## src/rtl/hazard_control_unit.sv

```systemverilog
// ID/EX hazard unit: multi-cycle load-use stalls, fixed-latency multiply tracking, branch flush.
// Define HAZARD_STATS_EN to add saturating stall/flush/mul-stall event counters.
module hazard_control_unit #(
    parameter int unsigned                         OP_W       = 4,
    parameter int unsigned                         RADDR_W    = 4,
    parameter int unsigned                         NUM_RPORTS = 2,
    parameter logic [NUM_RPORTS*(2**OP_W)-1:0]     USE_MASK   = {16'h060F, 16'h03FF},
    parameter int unsigned                         LOAD_LAT   = 1,
    parameter logic [OP_W-1:0]                     MUL_OP     = 4'd11,
    parameter int unsigned                         MUL_LAT    = 4
) (
    input  logic                          clk,
    input  logic                          rst,
    input  logic [OP_W-1:0]               id_opcode,
    input  logic [RADDR_W-1:0]            id_waddr,
    input  logic [NUM_RPORTS*RADDR_W-1:0] id_raddr,
    input  logic [RADDR_W-1:0]            ex_waddr,
    input  logic                          ex_wdata_sc2,
    input  logic                          ex_rfwen,
    input  logic                          ex_branch_taken,
    output logic                          stall,
    output logic                          bubble,
    output logic                          flush_ifid,
    output logic                          mul_start,
    output logic                          mul_busy,
    output logic [1:0]                    state
`ifdef HAZARD_STATS_EN
    ,
    output logic [31:0]                   stat_stall_cycles,
    output logic [31:0]                   stat_flushes,
    output logic [31:0]                   stat_mul_stalls
`endif
);

    localparam int unsigned NOPS = 2**OP_W;
    localparam logic [1:0]  ST_IDLE    = 2'd0;
    localparam logic [1:0]  ST_LD_WAIT = 2'd1;

    logic [1:0]            r_state, w_state_nxt;
    logic [2:0]            r_ld_cnt, w_ld_cnt_nxt;
    logic                  r_mul_busy;
    logic [3:0]            r_mul_cnt;
    logic [RADDR_W-1:0]    r_mul_dst;

    logic [NUM_RPORTS-1:0] w_use;
    logic                  w_ld_match, w_mul_match;
    logic                  w_load_hit, w_mul_hit;

    always_comb begin
        w_use       = '0;
        w_ld_match  = 1'b0;
        w_mul_match = 1'b0;
        for (int p = 0; p < NUM_RPORTS; p++) begin
            w_use[p] = USE_MASK[p*NOPS + int'(id_opcode)] &&
                       (id_raddr[p*RADDR_W +: RADDR_W] != '0);
            if (w_use[p] && (id_raddr[p*RADDR_W +: RADDR_W] == ex_waddr)) w_ld_match = 1'b1;
            if (w_use[p] && (id_raddr[p*RADDR_W +: RADDR_W] == r_mul_dst)) w_mul_match = 1'b1;
        end
    end

    assign w_load_hit = ex_wdata_sc2 && ex_rfwen && (ex_waddr != '0) && w_ld_match;
    assign w_mul_hit  = r_mul_busy && ((id_opcode == MUL_OP) || w_mul_match);

    // Taken branch wins over any stall: the held instruction is on the wrong path anyway.
    always_comb begin
        flush_ifid = !rst && ex_branch_taken;
        stall      = !rst && !ex_branch_taken &&
                     ((r_state == ST_LD_WAIT) || w_load_hit || w_mul_hit);
        bubble     = stall || flush_ifid;
        mul_start  = !rst && (id_opcode == MUL_OP) && !stall && !flush_ifid;
    end

    assign state    = r_state;
    assign mul_busy = r_mul_busy;

    always_comb begin
        w_state_nxt  = r_state;
        w_ld_cnt_nxt = r_ld_cnt;
        case (r_state)
            ST_IDLE: begin
                if (!ex_branch_taken && w_load_hit && (LOAD_LAT > 1)) begin
                    w_state_nxt  = ST_LD_WAIT;
                    w_ld_cnt_nxt = 3'(LOAD_LAT - 1);
                end
            end
            ST_LD_WAIT: begin
                if (ex_branch_taken || (r_ld_cnt <= 3'd1)) begin
                    w_state_nxt  = ST_IDLE;
                    w_ld_cnt_nxt = 3'd0;
                end else begin
                    w_ld_cnt_nxt = r_ld_cnt - 3'd1;
                end
            end
            default: begin
                w_state_nxt  = ST_IDLE;
                w_ld_cnt_nxt = 3'd0;
            end
        endcase
    end

    always_ff @(posedge clk or posedge rst) begin
        if (rst) begin
            r_state  <= ST_IDLE;
            r_ld_cnt <= 3'd0;
        end else begin
            r_state  <= w_state_nxt;
            r_ld_cnt <= w_ld_cnt_nxt;
        end
    end

    always_ff @(posedge clk or posedge rst) begin
        if (rst) begin
            r_mul_busy <= 1'b0;
            r_mul_cnt  <= 4'd0;
            r_mul_dst  <= '0;
        end else if (mul_start) begin
            r_mul_busy <= 1'b1;
            r_mul_cnt  <= 4'(MUL_LAT - 1);
            r_mul_dst  <= id_waddr;
        end else if (r_mul_busy) begin
            r_mul_cnt <= r_mul_cnt - 4'd1;
            if (r_mul_cnt == 4'd1) r_mul_busy <= 1'b0;
        end
    end

`ifdef HAZARD_STATS_EN
    logic [31:0] r_stat_stall, r_stat_flush, r_stat_mul;

    always_ff @(posedge clk or posedge rst) begin
        if (rst) begin
            r_stat_stall <= '0;
            r_stat_flush <= '0;
            r_stat_mul   <= '0;
        end else begin
            if (stall && (r_stat_stall != '1)) r_stat_stall <= r_stat_stall + 32'd1;
            if (flush_ifid && (r_stat_flush != '1)) r_stat_flush <= r_stat_flush + 32'd1;
            if (stall && w_mul_hit && (r_stat_mul != '1)) r_stat_mul <= r_stat_mul + 32'd1;
        end
    end

    assign stat_stall_cycles = r_stat_stall;
    assign stat_flushes      = r_stat_flush;
    assign stat_mul_stalls   = r_stat_mul;
`endif

endmodule

```

## config.mk

```make
export PLATFORM = ihp-sg13g2
export DESIGN_NAME = hazard_control_unit
export DESIGN_NICKNAME = d
export VERILOG_FILES = /design/src/rtl/hazard_control_unit.sv
export SDC_FILE = /design/constraint.sdc
export NUM_CORES = 1
export LEC_CHECK = 0
export ABC_AREA = 1
export BUFFER_PORTS_ARGS = -buffer_cell sg13g2_buf_2
export CAP_MARGIN = 20
export CORE_AREA = 20 20 83 86
export CTS_CLUSTER_DIAMETER = 200
export DETAILED_ROUTE_END_ITERATION = 10
export DIE_AREA = 0 0 103 106
export MAX_ROUTING_LAYER = Metal4
export PLACE_DENSITY_LB_ADDON = 0.12
export SKIP_CTS_REPAIR_TIMING = 1
export SLEW_MARGIN = 15
export SYNTH_ARGS = -nofsm -noshare
export SYNTH_HDL_FRONTEND = slang
export SYNTH_SLANG_ARGS = --single-unit
```

## constraint.sdc

```tcl
create_clock -name clk -period 2 [get_ports clk]
set_input_delay 0.2 -clock clk [delete_from_list [all_inputs] [get_ports clk]]
set_output_delay 0.2 -clock clk [all_outputs]
set_load 0.01 [all_outputs]
```

* After elaboration in Yosys (flattened, before gate mapping)
Memories as Yosys holds them, arrays and structs flattened.
Index checks and enable logic that the tools add are counted.
** Operators by class
- Shift operators :: 0
- $lt $le $gt $ge :: 3
- $add $sub $neg :: 3
- Eq/ne operators :: 8
- Reductions and logical operators :: 31
- Div/mod/pow operators :: 0
- Multiply operators :: 0
- Multiplexer cells :: 15
- Bitwise operators :: 1
** Operators by type and width (number)
- 4-bit equality test :: 4
- 1-bit logical AND :: 16
- 4-bit nonzero test :: 3
- 1-bit 2-to-1 mux :: 9
- 4-bit 2-to-1 mux :: 2
- 5-bit by 4-bit adder with 6-bit output (first input constant) :: 1
- 4-bit by 6-bit < comparator with 1-bit output (second input constant) :: 1
- 6-bit < comparator (second input constant) :: 1
- 3-bit one-hot mux with 2 select lines :: 1
- 1-bit logical OR :: 5
- 4-bit by 1-bit equality test with 1-bit output (second input constant) :: 1
- 4-bit equality test (second input constant) :: 1
- 1-bit logical NOT :: 4
- 2-bit one-hot mux with 2 select lines :: 1
- 4-bit by 1-bit subtractor with 4-bit output (second input constant) :: 1
- 3-bit by 1-bit <= comparator with 1-bit output (second input constant) :: 1
- 3-bit 2-to-1 mux :: 1
- 3-bit by 1-bit subtractor with 3-bit output (second input constant) :: 1
- 2-bit by 1-bit equality test with 1-bit output (second input constant) :: 1
- 2-bit logical NOT :: 1
- 2-bit 2-to-1 mux :: 1
- 2-bit by 1-bit inequality test with 1-bit output (second input constant) :: 1
- 2-bit AND reduction :: 1
- 2-bit nonzero test :: 1
- 1-bit NOT :: 1
** Storage, ports and cells
- Latch bits :: 0
- Memories kept :: 2
- ROM bits :: 48
- Output and inout port bits :: 7
- RAM bits :: 0
- Register bits after elaboration :: 14
- Word-level logic and storage cells :: 68
** Memories
- (no name shown) :: words 32, bits a word 1, rd ports 1, clocked after Yosys merged registers in 0, write ports 0, RTL line 54 : w_use[p] = USE_MASK[p*NOPS + int'(id_opcode)] &&
- (no name shown) :: words 16, bits a word 1, rd ports 1, clocked after Yosys merged registers in 0, write ports 0, RTL line 54

* Depth between registers and ports, before layout
Gate-level depths: netlist (run 1).
- Depth after elaboration :: 14
- Mapped depth :: 11
- Gate-level depth less buffers :: 10

* Worst setup path before layout (run 1)
Ideal clock, no wire load.
- Path type :: input -> output
- Start :: input rst
- End :: output mul_start
- Path slack :: 0.982 ns
- Data required time :: 1.800 ns
- Buffers on the path :: 0
- Data arrival time :: 0.818 ns
- Cell stages on the path :: 4
- Cell sequence :: inv_1 nand2_1 nor2_1 nor2b_1
** On the way
- Longest elaborated chain between the ends :: 6
** Ends and longest elaborated chain
- start: declaration :: RTL line 13 : input logic rst,
- 1-bit logical NOT (no source line) *
- 1-bit logical AND (2 in a row) :: RTL line 67 : stall = !rst && !ex_branch_taken &&
- 1-bit logical NOT :: RTL line 70 : mul_start = !rst && (id_opcode == MUL_OP) && !stall && !flush_ifid;
- 1-bit logical AND :: RTL line 70
- 1-bit logical AND * :: RTL line 70
- end: declaration :: RTL line 24 : output logic mul_start,
Mark *: on every way between the ends. The rest lies on a longest branch, timed or not.

* Worst setup path in the final report (run 1)
- Start :: register r_mul_dst[3]
- End :: output bubble
** On the way
- Longest elaborated chain between the ends :: 9
** Ends and longest elaborated chain
- start: declaration :: RTL line 43 : logic [RADDR_W-1:0] r_mul_dst;
- start signal: assignment :: RTL line 119 : r_mul_dst <= id_waddr;
- 4-bit equality test :: RTL line 57 : if (w_use[p] && (id_raddr[p*RADDR_W +: RADDR_W] == r_mul_dst)) w_mul_match = 1'b1;
- 1-bit logical AND :: RTL line 57
- 1-bit 2-to-1 mux :: RTL line 57
- 1-bit 2-to-1 mux * :: RTL line 57
- 1-bit logical OR * :: RTL line 62 : assign w_mul_hit = r_mul_busy && ((id_opcode == MUL_OP) || w_mul_match);
- 1-bit logical AND * :: RTL line 62
- 1-bit logical OR * :: RTL line 68 : ((r_state == ST_LD_WAIT) || w_load_hit || w_mul_hit);
- 1-bit logical AND * :: RTL line 67
- 1-bit logical OR * :: RTL line 69 : bubble = stall || flush_ifid;
- end: declaration :: RTL line 22 : output logic bubble,
Marks and branches as above.

==> results of run 1 <==
[cells in the final DEF (no fill, tap or decap)]
cell type / Yosys / final
a21oi_1: 2 / 2
buf_1: 2 / 1
and2_1: 1 / 1
buf_2: 0 / 32
nor2_2: 1 / 1
nand3_1: 5 / 5
nand3b_1: 1 / 1
dfrbpq_1: 9 / 9
nand2b_2: 1 / 1
inv_2: 1 / 1
nand2b_1: 2 / 2
tielo: 1 / 2
nand2_1: 31 / 31
xor2_1: 3 / 3
inv_1: 10 / 11
nor3_1: 1 / 1
o21ai_1: 2 / 2
nor2b_1: 1 / 1
xnor2_1: 14 / 14
nand4_1: 5 / 5
nor2_1: 12 / 12
nand2_2: 2 / 2
[logic make-up (layout without fill, tap and decap cells)]
logic type | count (synthesis) | in the layout | share of synthesized area
other | 1 | 2 | 0.00542
DFF | 9 | 9 | 0.329
AOI/OAI and AO/OA | 4 | 4 | 0.0271
xor gates and xnor gates | 17 | 17 | 0.184
and+or+nand+nor | 63 | 63 | 0.386
buffers and inverters | 14 | 45 | 0.0678
[report_power, final]
part	total [uW]	internal, uW	switching (uW)
Clock	69.9	31.3	38.5
Combinational	159	83.5	75.7
Sequential	366	334	31.8
[final timing paths]
kind,start,end,slack [ps],depth (start not counted)
max reg2reg,r_mul_dst[3],r_mul_dst[1],900,9
min reg2reg,r_mul_cnt[2],r_mul_cnt[2],320,2
min in group asynchronous,rst,r_mul_cnt[2],300,2
min,id_waddr[2],r_mul_dst[2],210,3
max,r_mul_dst[3],bubble,690,10
max in group asynchronous,rst,r_mul_cnt[1],1420,3
[through the flow]
step / hold slack (ps) / setup slack, ps / power, uW / util
floorplan: 290 / 982 / 476 / -
global placement: 309 / 738 / 531 / 0.421
detailed placement: 311 / 751 / 531 / 0.421
CTS: 209 / 655 / 601 / 0.429
global route: 203 / 517 / 640 / 0.429
finish: 213 / 687 / 595 / 0.429
[routing by layer]
metal | share of wire | vias to the layer above
Metal5 | 0 | -
Metal2 | 0.50 | 277
Metal1 | - | 402
Metal4 | 0.0014 | 0
Metal3 | 0.50 | 2
[state kept, by name (all words and copies together) (netlist names)]
name,count
r_mul_cnt,4
mul_busy,1
r_mul_dst,4
[cell type report]
type | instances | area, um2
Multi-Input combinational cell | 84 | 800
Inverter | 11 | 61.7
Timing Repair Buffer | 30 | 270
Clock buffer | 3 | 27.2
Clock inverter | 1 | 5.44
Sequential cell | 9 | 441
Fill cell | 252 | 2150
Tie cell | 2 | 14.5
[worst max-delay path, cell delays in order (launching register included)]
cell	delay, ps
dfrbpq_1	240
xnor2_1	110
nand2_1	60
nor2_1	80
nand2_1	60
nand3_1	50
nand2_2	100
nand2_1	60
nand2b_1	80
nand2b_1	50
buf_2	80
==> impl_results.md, run 1 <==
* Total congestion overflow at 0
* Core Footprint at 0.00377 mm2
* Worst vdd ir at 0.00318 V
* Pleak at 0.139 uW
* Top_reg_cell synth: dfrbpq_1
* Mapped Cells at 108
* Metal3 WL at 1.39 mm
* Post-Route Setup TNS at 0 ps
* CP required at 1800 ps
* # diodes at 0
* Vias in the first global route at 789
* Netlist Area Pre-Place at 0.00134 mm2
* CP Data Arrival Time at 1110 ps
* Worst Tran Pin Value at 268 ps
* Die Y-Extent at 106 um
* Metal3 GRT Util at 0.0718
* Clk Latency, worst-skew pair at 160 ps
* GR Layer Usage Metal4 at 0
* Total wire length at 2.80 mm
* Placed cell count at 136
* Via density at 4.86
* Max Fclk at 762 MHz
* Global-route wire length before repair at 4.65 mm
* Routed len/inst at 20.0 um
* Final number of max-transition violations at 0
* HP Class: input pin to flip-flop
* Setup violators final at 0
* Wl on Metal2 at 1.40 mm
* Post-synthesis sequential area ratio at 0.329
* Total GRT Usage at 0.0548
* CTS tree: built
* GRT Max-Usage Layer: Metal2
* Crit. End Element: output pin
* Clock-pin slew on the worst setup and hold paths at 60 ps
* CTS Buffer Depth at 2
* DIE AREA at 0.0109 mm2
* Die Span X at 103 um
* Post-route cell area at 0.00162 mm2
* Top-level I/O count at 32
* Min Tclk post-route at 1310 ps
* Final Wtd Congestion at 0.682
* CP Max Fanout at 6
* Final worst path period share at 0.656
* Cell Area, Placed at 0.00159 mm2
* Slew HR at 0.893
* Number of antenna violations at the first check in global routing at 0
* # Max-Cap Violations at 0
* DR pass1 iterations at 2
* Port bufs at 29
* Num CTS Buffers at 3
* RSZ-0062 raised after global routing: no
* CTS root buf: buf_2
* Register bit total from synthesis at 9
* Hold Vio Cnt, Final at 0
* Residual DRC count at 0
* Layout net count at 166
* Global-route Metal2 utilization at 0.0860
* Post-synth top cells: nand2_1, xnor2_1, nor2_1, inv_1, dfrbpq_1
* Detailed-placement wirelength estimate at 2.46 mm
* Yosys top cell by area: dfrbpq_1
* Max-fanout violation count at 0
* Worst Path Class, Setup: flip-flop to output pin
* DRT iter0 DRCs at 23
* H-tree Lvls at 1
* DR vias at 681
* Share of layout cells above drive strength 1 at 0.264
* Count leader, synth: nand2_1
* Syn Area/Cell at 12.4 um2
* Tap cells at 0
* Pin count of the biggest net entering global routing at 8
* Post-synthesis cell type count at 22
* Outcome: finished clean
* Post-DRT Antenna Nets at 0
* Largest cells by area after synthesis: dfrbpq_1, nand2_1, xnor2_1
* Ys Warns at 1
* Clock sink count at 9
* Initial Utilization at 0.355
* Non-filler cells in the finished layout at 140
* Area Overhead vs Synth at 21.0%
* Startpoint Class: flip-flop
* Clock Skews at 8.89 ps
* Top cell type's share of synthesized area at 0.329
* Row cnt at 16
* Routed wl Metal4 at 4 um
* Pwr dens at 367 mW/mm2
(Power assumes the default switching activity.)
==> run 2, diff against run 1 <==
==> constraint.sdc (replaced) <==
create_clock -name clk -period 1.1 [get_ports clk]
set_input_delay 0.11 -clock clk [delete_from_list [all_inputs] [get_ports clk]]
set_output_delay 0.11 -clock clk [all_outputs]
set_load 0.01 [all_outputs]
==> impl_results.md, run 2 (synthesis gave the netlist of run 1 again) <==
* Core Footprint at 0.00377 mm2
* Non-filler cells in the finished layout at 146
* Total wire length at 3.01 mm
* Detailed-placement wirelength estimate at 2.66 mm
* CTS tree: built
* Failing checks: negative setup slack
* Clock-pin slew on the worst setup and hold paths at 50 ps
* Total GRT Usage at 0.0568
* Commonest non-fill, non-tap cell in the layout: buf_2
* Clk Latency, worst-skew pair at 150 ps
* Global-route wire length before repair at 4.87 mm
* Pin count of the biggest net entering global routing at 9
* Post-Route Setup TNS at -133 ps
* Routed len/inst at 20.6 um
* CTS Buffer Depth at 2
* DR pass1 iterations at 4
* Clock Skews at 7.65 ps
* Via density at 5.01
* Share of layout cells above drive strength 1 at 0.336
* Max Fclk at 868 MHz
* Finished Core Util at 0.451
* Final number of max-transition violations at 0
* Initial Utilization at 0.355
* Row cnt at 16
* Worst Tran Pin Value at 233 ps
* H-tree Lvls at 1
* Final Wtd Congestion at 0.714
* Worst vdd ir at 0.00556 V
* Final Power at 1120 uW
* Residual DRC count at 0
* Clock sink count at 9
* Slew HR at 0.907
* Pwr dens at 659 mW/mm2
* HP Class: input pin to flip-flop
* Final worst path period share at 1.05
* DRT iter0 DRCs at 33
* Post-DRT Antenna Nets at 0
* CP required at 990 ps
* CP Data Arrival Time at 1040 ps
* Layout net count at 172
* Crit. End Element: output pin
* Commonest cells after routing, fill and taps aside: buf_2, nand2_1, xnor2_1, inv_1, nor2_1
* Die Span X at 103 um
* Routed wl Metal4 at 9 um
* Port bufs at 29
* DR vias at 732
* Die Y-Extent at 106 um
* CP Max Fanout at 3
* Wl on Metal2 at 1.49 mm
* RSZ-0062 raised after global routing: yes
* Outcome: finished, violations left
* Area Overhead vs Synth at 27.2%
* Placed cell count at 138
* # diodes at 0
* Pleak at 0.134 uW
* Min Tclk post-route at 1150 ps
* # Max-Cap Violations at 0
* Metal3 WL at 1.51 mm
* Setup WS post-layout at -52.4 ps
* Hold Vio Cnt, Final at 0
* CTS root buf: buf_2
* Vias in the first global route at 842
* Number of antenna violations at the first check in global routing at 0
* DIE AREA at 0.0109 mm2
* Num CTS Buffers at 3
* Total congestion overflow at 0
* Tap cells at 0
* Setup violators final at 3
* Top-level I/O count at 32
* Worst Path Class, Setup: flip-flop to output pin
* Max-fanout violation count at 0
* Startpoint Class: flip-flop
-- run 2: final timing paths --
kind,startpoint,to,slack [ps],cells after the start
setup / recovery,r_mul_dst[3],bubble,-50,10
hold / removal,id_waddr[0],r_mul_dst[0],140,3
setup reg to reg,r_mul_dst[3],r_mul_cnt[2],60,11
hold reg to reg,r_mul_dst[3],r_mul_dst[3],320,2
max in group asynchronous,rst,r_mul_dst[2],610,3
min in group asynchronous,rst,mul_busy,180,2
-- run 2: stage by stage --
step           setup slack [ps]  area, um2  hold WS [ps]
4_1_cts                    -107       1630           138
3_3_place_gp               26.6       1600           296
5_1_grt                    -160       1700           153
3_5_place_dp               6.07       1600           300
2_1_floorplan               170       1350           219
6_report                  -52.4       1700           144
-- run 2: routing by layer --
layer,vias to the layer above,GRT usage,share of wire
Metal1,414,-,-
Metal2,314,0.0869,0.50
Metal3,4,0.0760,0.50
Metal4,0,0,0.0030
Metal5,-,-,0
-- run 2: report_power, final --
group,switching (uW),internal (uW)
logic,156,166
clock network,67.8,56.9
registers,61.5,614
total,285,837
-- run 2: area by class of cell --
cell class	instances	area, um2
Inverter	11	61.7
Clock buffer	3	27.2
Tie cell	2	14.5
Sequential cell	9	448
Multi-Input combinational cell	84	824
Fill cell	256	2070
Clock inverter	1	5.44
Timing Repair Buffer	36	323
-- run 2: critical path, cell delays in order (launching register included) --
cell	delay [ps]
dfrbpq_2	220
xnor2_1	100
nand2_1	70
nor2_1	80
nand2_1	60
nand3_1	60
nand2_2	70
nand2_2	40
nand2b_1	70
nand2b_1	50
buf_2	80
==> run 3, diff against run 2 <==
--- a/config.mk
+++ b/config.mk
@@ -5,7 +5,6 @@
 export SDC_FILE = /design/constraint.sdc
 export NUM_CORES = 1
 export LEC_CHECK = 0
-export ABC_AREA = 1
 export BUFFER_PORTS_ARGS = -buffer_cell sg13g2_buf_2
 export CAP_MARGIN = 20
 export CORE_AREA = 20 20 83 86
@@ -13,7 +12,7 @@
 export DETAILED_ROUTE_END_ITERATION = 10
 export DIE_AREA = 0 0 103 106
 export MAX_ROUTING_LAYER = Metal4
-export PLACE_DENSITY_LB_ADDON = 0.12
+export PLACE_DENSITY = 0.65
 export SKIP_CTS_REPAIR_TIMING = 1
 export SLEW_MARGIN = 15
 export SYNTH_ARGS = -nofsm -noshare
==> impl_results.md, run 3 <==
* Share of layout cells above drive strength 1 at 0.363
* CP Data Arrival Time at 970 ps
* CP Max Fanout at 3
* Residual DRC count at 0
* Post-synth top cells: xor2_1, dfrbpq_1, xnor2_1
* Initial Utilization at 0.330
* Post-synthesis cell type count at 26
* Count leader, synth: xor2_1
* Hold path depth at 2
* # Max-Cap Violations at 0
* Clock-pin slew on the worst setup and hold paths at 60 ps
* Top_reg_cell synth: dfrbpq_1
* DR vias at 621
* Largest cells by area after synthesis: dfrbpq_1, xor2_1, xnor2_1
* Final number of max-transition violations at 0
* Startpoint Class: flip-flop
* Total wire length at 2.81 mm
* Outcome: finished clean
* CTS Buffer Depth at 2
* Hold Vio Cnt, Final at 0
* DR pass1 iterations at 4
* CP required at 990 ps
* Placed cell count at 108
* Wl on Metal2 at 1.59 mm
* Post-DRT Antenna Nets at 0
* Routed wl Metal4 at 13 um
* Reg2Reg Depth at 5
* Area Overhead vs Synth at 25.5%
* Num CTS Buffers at 3
* RSZ-0062 raised after global routing: yes
* Metal3 WL at 1.20 mm
* Die Span X at 103 um
* Post-synthesis sequential area ratio at 0.354
* Non-filler cells in the finished layout at 113
* Worst Tran Pin Value at 216 ps
* Pleak at 0.143 uW
* Yosys top cell by area: dfrbpq_1
* Detailed-placement wirelength estimate at 2.43 mm
* CTS tree: built
* CTS root buf: buf_2
* Max Fclk at 925 MHz
* Register bit total from synthesis at 9
* Port bufs at 29
* Row cnt at 16
* Final worst path period share at 0.983
* Pwr dens at 694 mW/mm2
* Final Wtd Congestion at 0.613
* DRT iter0 DRCs at 33
* Worst vdd ir at 0.00542 V
* Pin count of the biggest net entering global routing at 9
* Max-fanout violation count at 0
* Mapped Cells at 78
* Ys Warns at 1
* Top cell type's share of synthesized area at 0.354
* Routed len/inst at 24.8 um
* Via density at 5.50
* Slew HR at 0.914
* Vias in the first global route at 634
* Cell Area, Placed at 0.00150 mm2
* DIE AREA at 0.0109 mm2
* Total GRT Usage at 0.0504
* Layout net count at 139
* Top-level I/O count at 32
* Commonest cells after routing, fill and taps aside: buf_2, xor2_1, xnor2_1, dfrbpq_1
* Global-route wire length before repair at 4.10 mm
* Clk Latency, worst-skew pair at 160 ps
* Number of antenna violations at the first check in global routing at 0
* Total congestion overflow at 0
* Post-route cell area at 0.00156 mm2
* Syn Area/Cell at 16.0 um2
* Finished Core Util at 0.414
* Core Footprint at 0.00377 mm2
* # diodes at 0
* Netlist Area Pre-Place at 0.00125 mm2
* HP Class: input pin to flip-flop
* Clock sink count at 9
* Min Tclk post-route at 1080 ps
* Crit. End Element: output pin
* H-tree Lvls at 1
* Commonest non-fill, non-tap cell in the layout: buf_2
* Worst Path Class, Setup: flip-flop to output pin
* Setup violators final at 0
* Die Y-Extent at 106 um
* Fin Hold WS at 136 ps
* Clock Skews at 2.86 ps
* Tap cells at 0
==> run 3: cell count changes in the layout (fill, tap and decap cells not counted), sizes merged, moves of 4 or more <==
cell	before	now
mux2	0	4
inv	12	6
xnor2	14	8
nor2	13	2
nor4	0	4
nand4	5	0
nand2	33	5
xor2	3	11
==> run 3: where the power goes <==
group	internal, uW	switching (uW)
Combinational	153	137
Clock	56.9	72.2
Sequential	607	59.3
Total	817	269
==> run 3: area by class of cell <==
type                    instances  area (um2)
multi-input cells              60         737
tie cells                       2        14.5
repair buffers                 33         292
fillers                       251        2210
flip-flops and latches          9         446
inverters                       5        41.7
clock inverters                 1        5.44
clock buffers                   3        27.2
==> run 3: per-layer routing <==
| metal | vias up | part of all wire | track usage |
|---|---|---|---|
| Metal5 | - | 0 | - |
| Metal1 | 341 | - | - |
| Metal2 | 276 | 0.57 | 0.0979 |
| Metal4 | 0 | 0.0046 | 0 |
| Metal3 | 4 | 0.43 | 0.0523 |
==> run 3: cell families (layout without fill, tap and decap cells) <==
group	count (synthesis)	after routing	share of synthesized area
XOR/XNOR	19	19	0.221
AND/OR/NAND/NOR	28	28	0.223
AO/OA/AOI/OAI	9	9	0.0742
multiplexers	4	4	0.0582
other	1	2	0.00582
buffers and inverters	8	42	0.0640
flip-flops	9	9	0.354
==> run 3: final timing paths <==
| check | startpoint | to | slack (ps) |
|---|---|---|---|
| max in group asynchronous | rst | r_mul_cnt[1] | 640 |
| hold / removal | id_waddr[0] | r_mul_dst[0] | 140 |
| min in group asynchronous | rst | mul_busy | 180 |
| hold reg to reg | r_mul_cnt[3] | r_mul_cnt[3] | 340 |
| setup / recovery | r_mul_dst[3] | bubble | 20 |
| setup reg to reg | mul_busy | r_mul_cnt[3] | 160 |
==> run 3: worst max-delay path, cell delays in order (launching register included) <==
cell      delay [ps]
dfrbpq_2         210
xor2_1           100
nor3_1           190
a221oi_1         120
a21oi_1          100
buf_2            100
==> run 3: through the flow <==
stage / worst slack (ps) / TNS [ps] / power, uW
after detailed placement: 139 / 0 / 949
after floorplan: 275 / 0 / 841
final: 19.1 / 0 / 1090
after CTS: -41.1 / -77.0 / 1080
after global placement: 141 / 0 / 935
after global routing: -56.0 / -109 / 1140
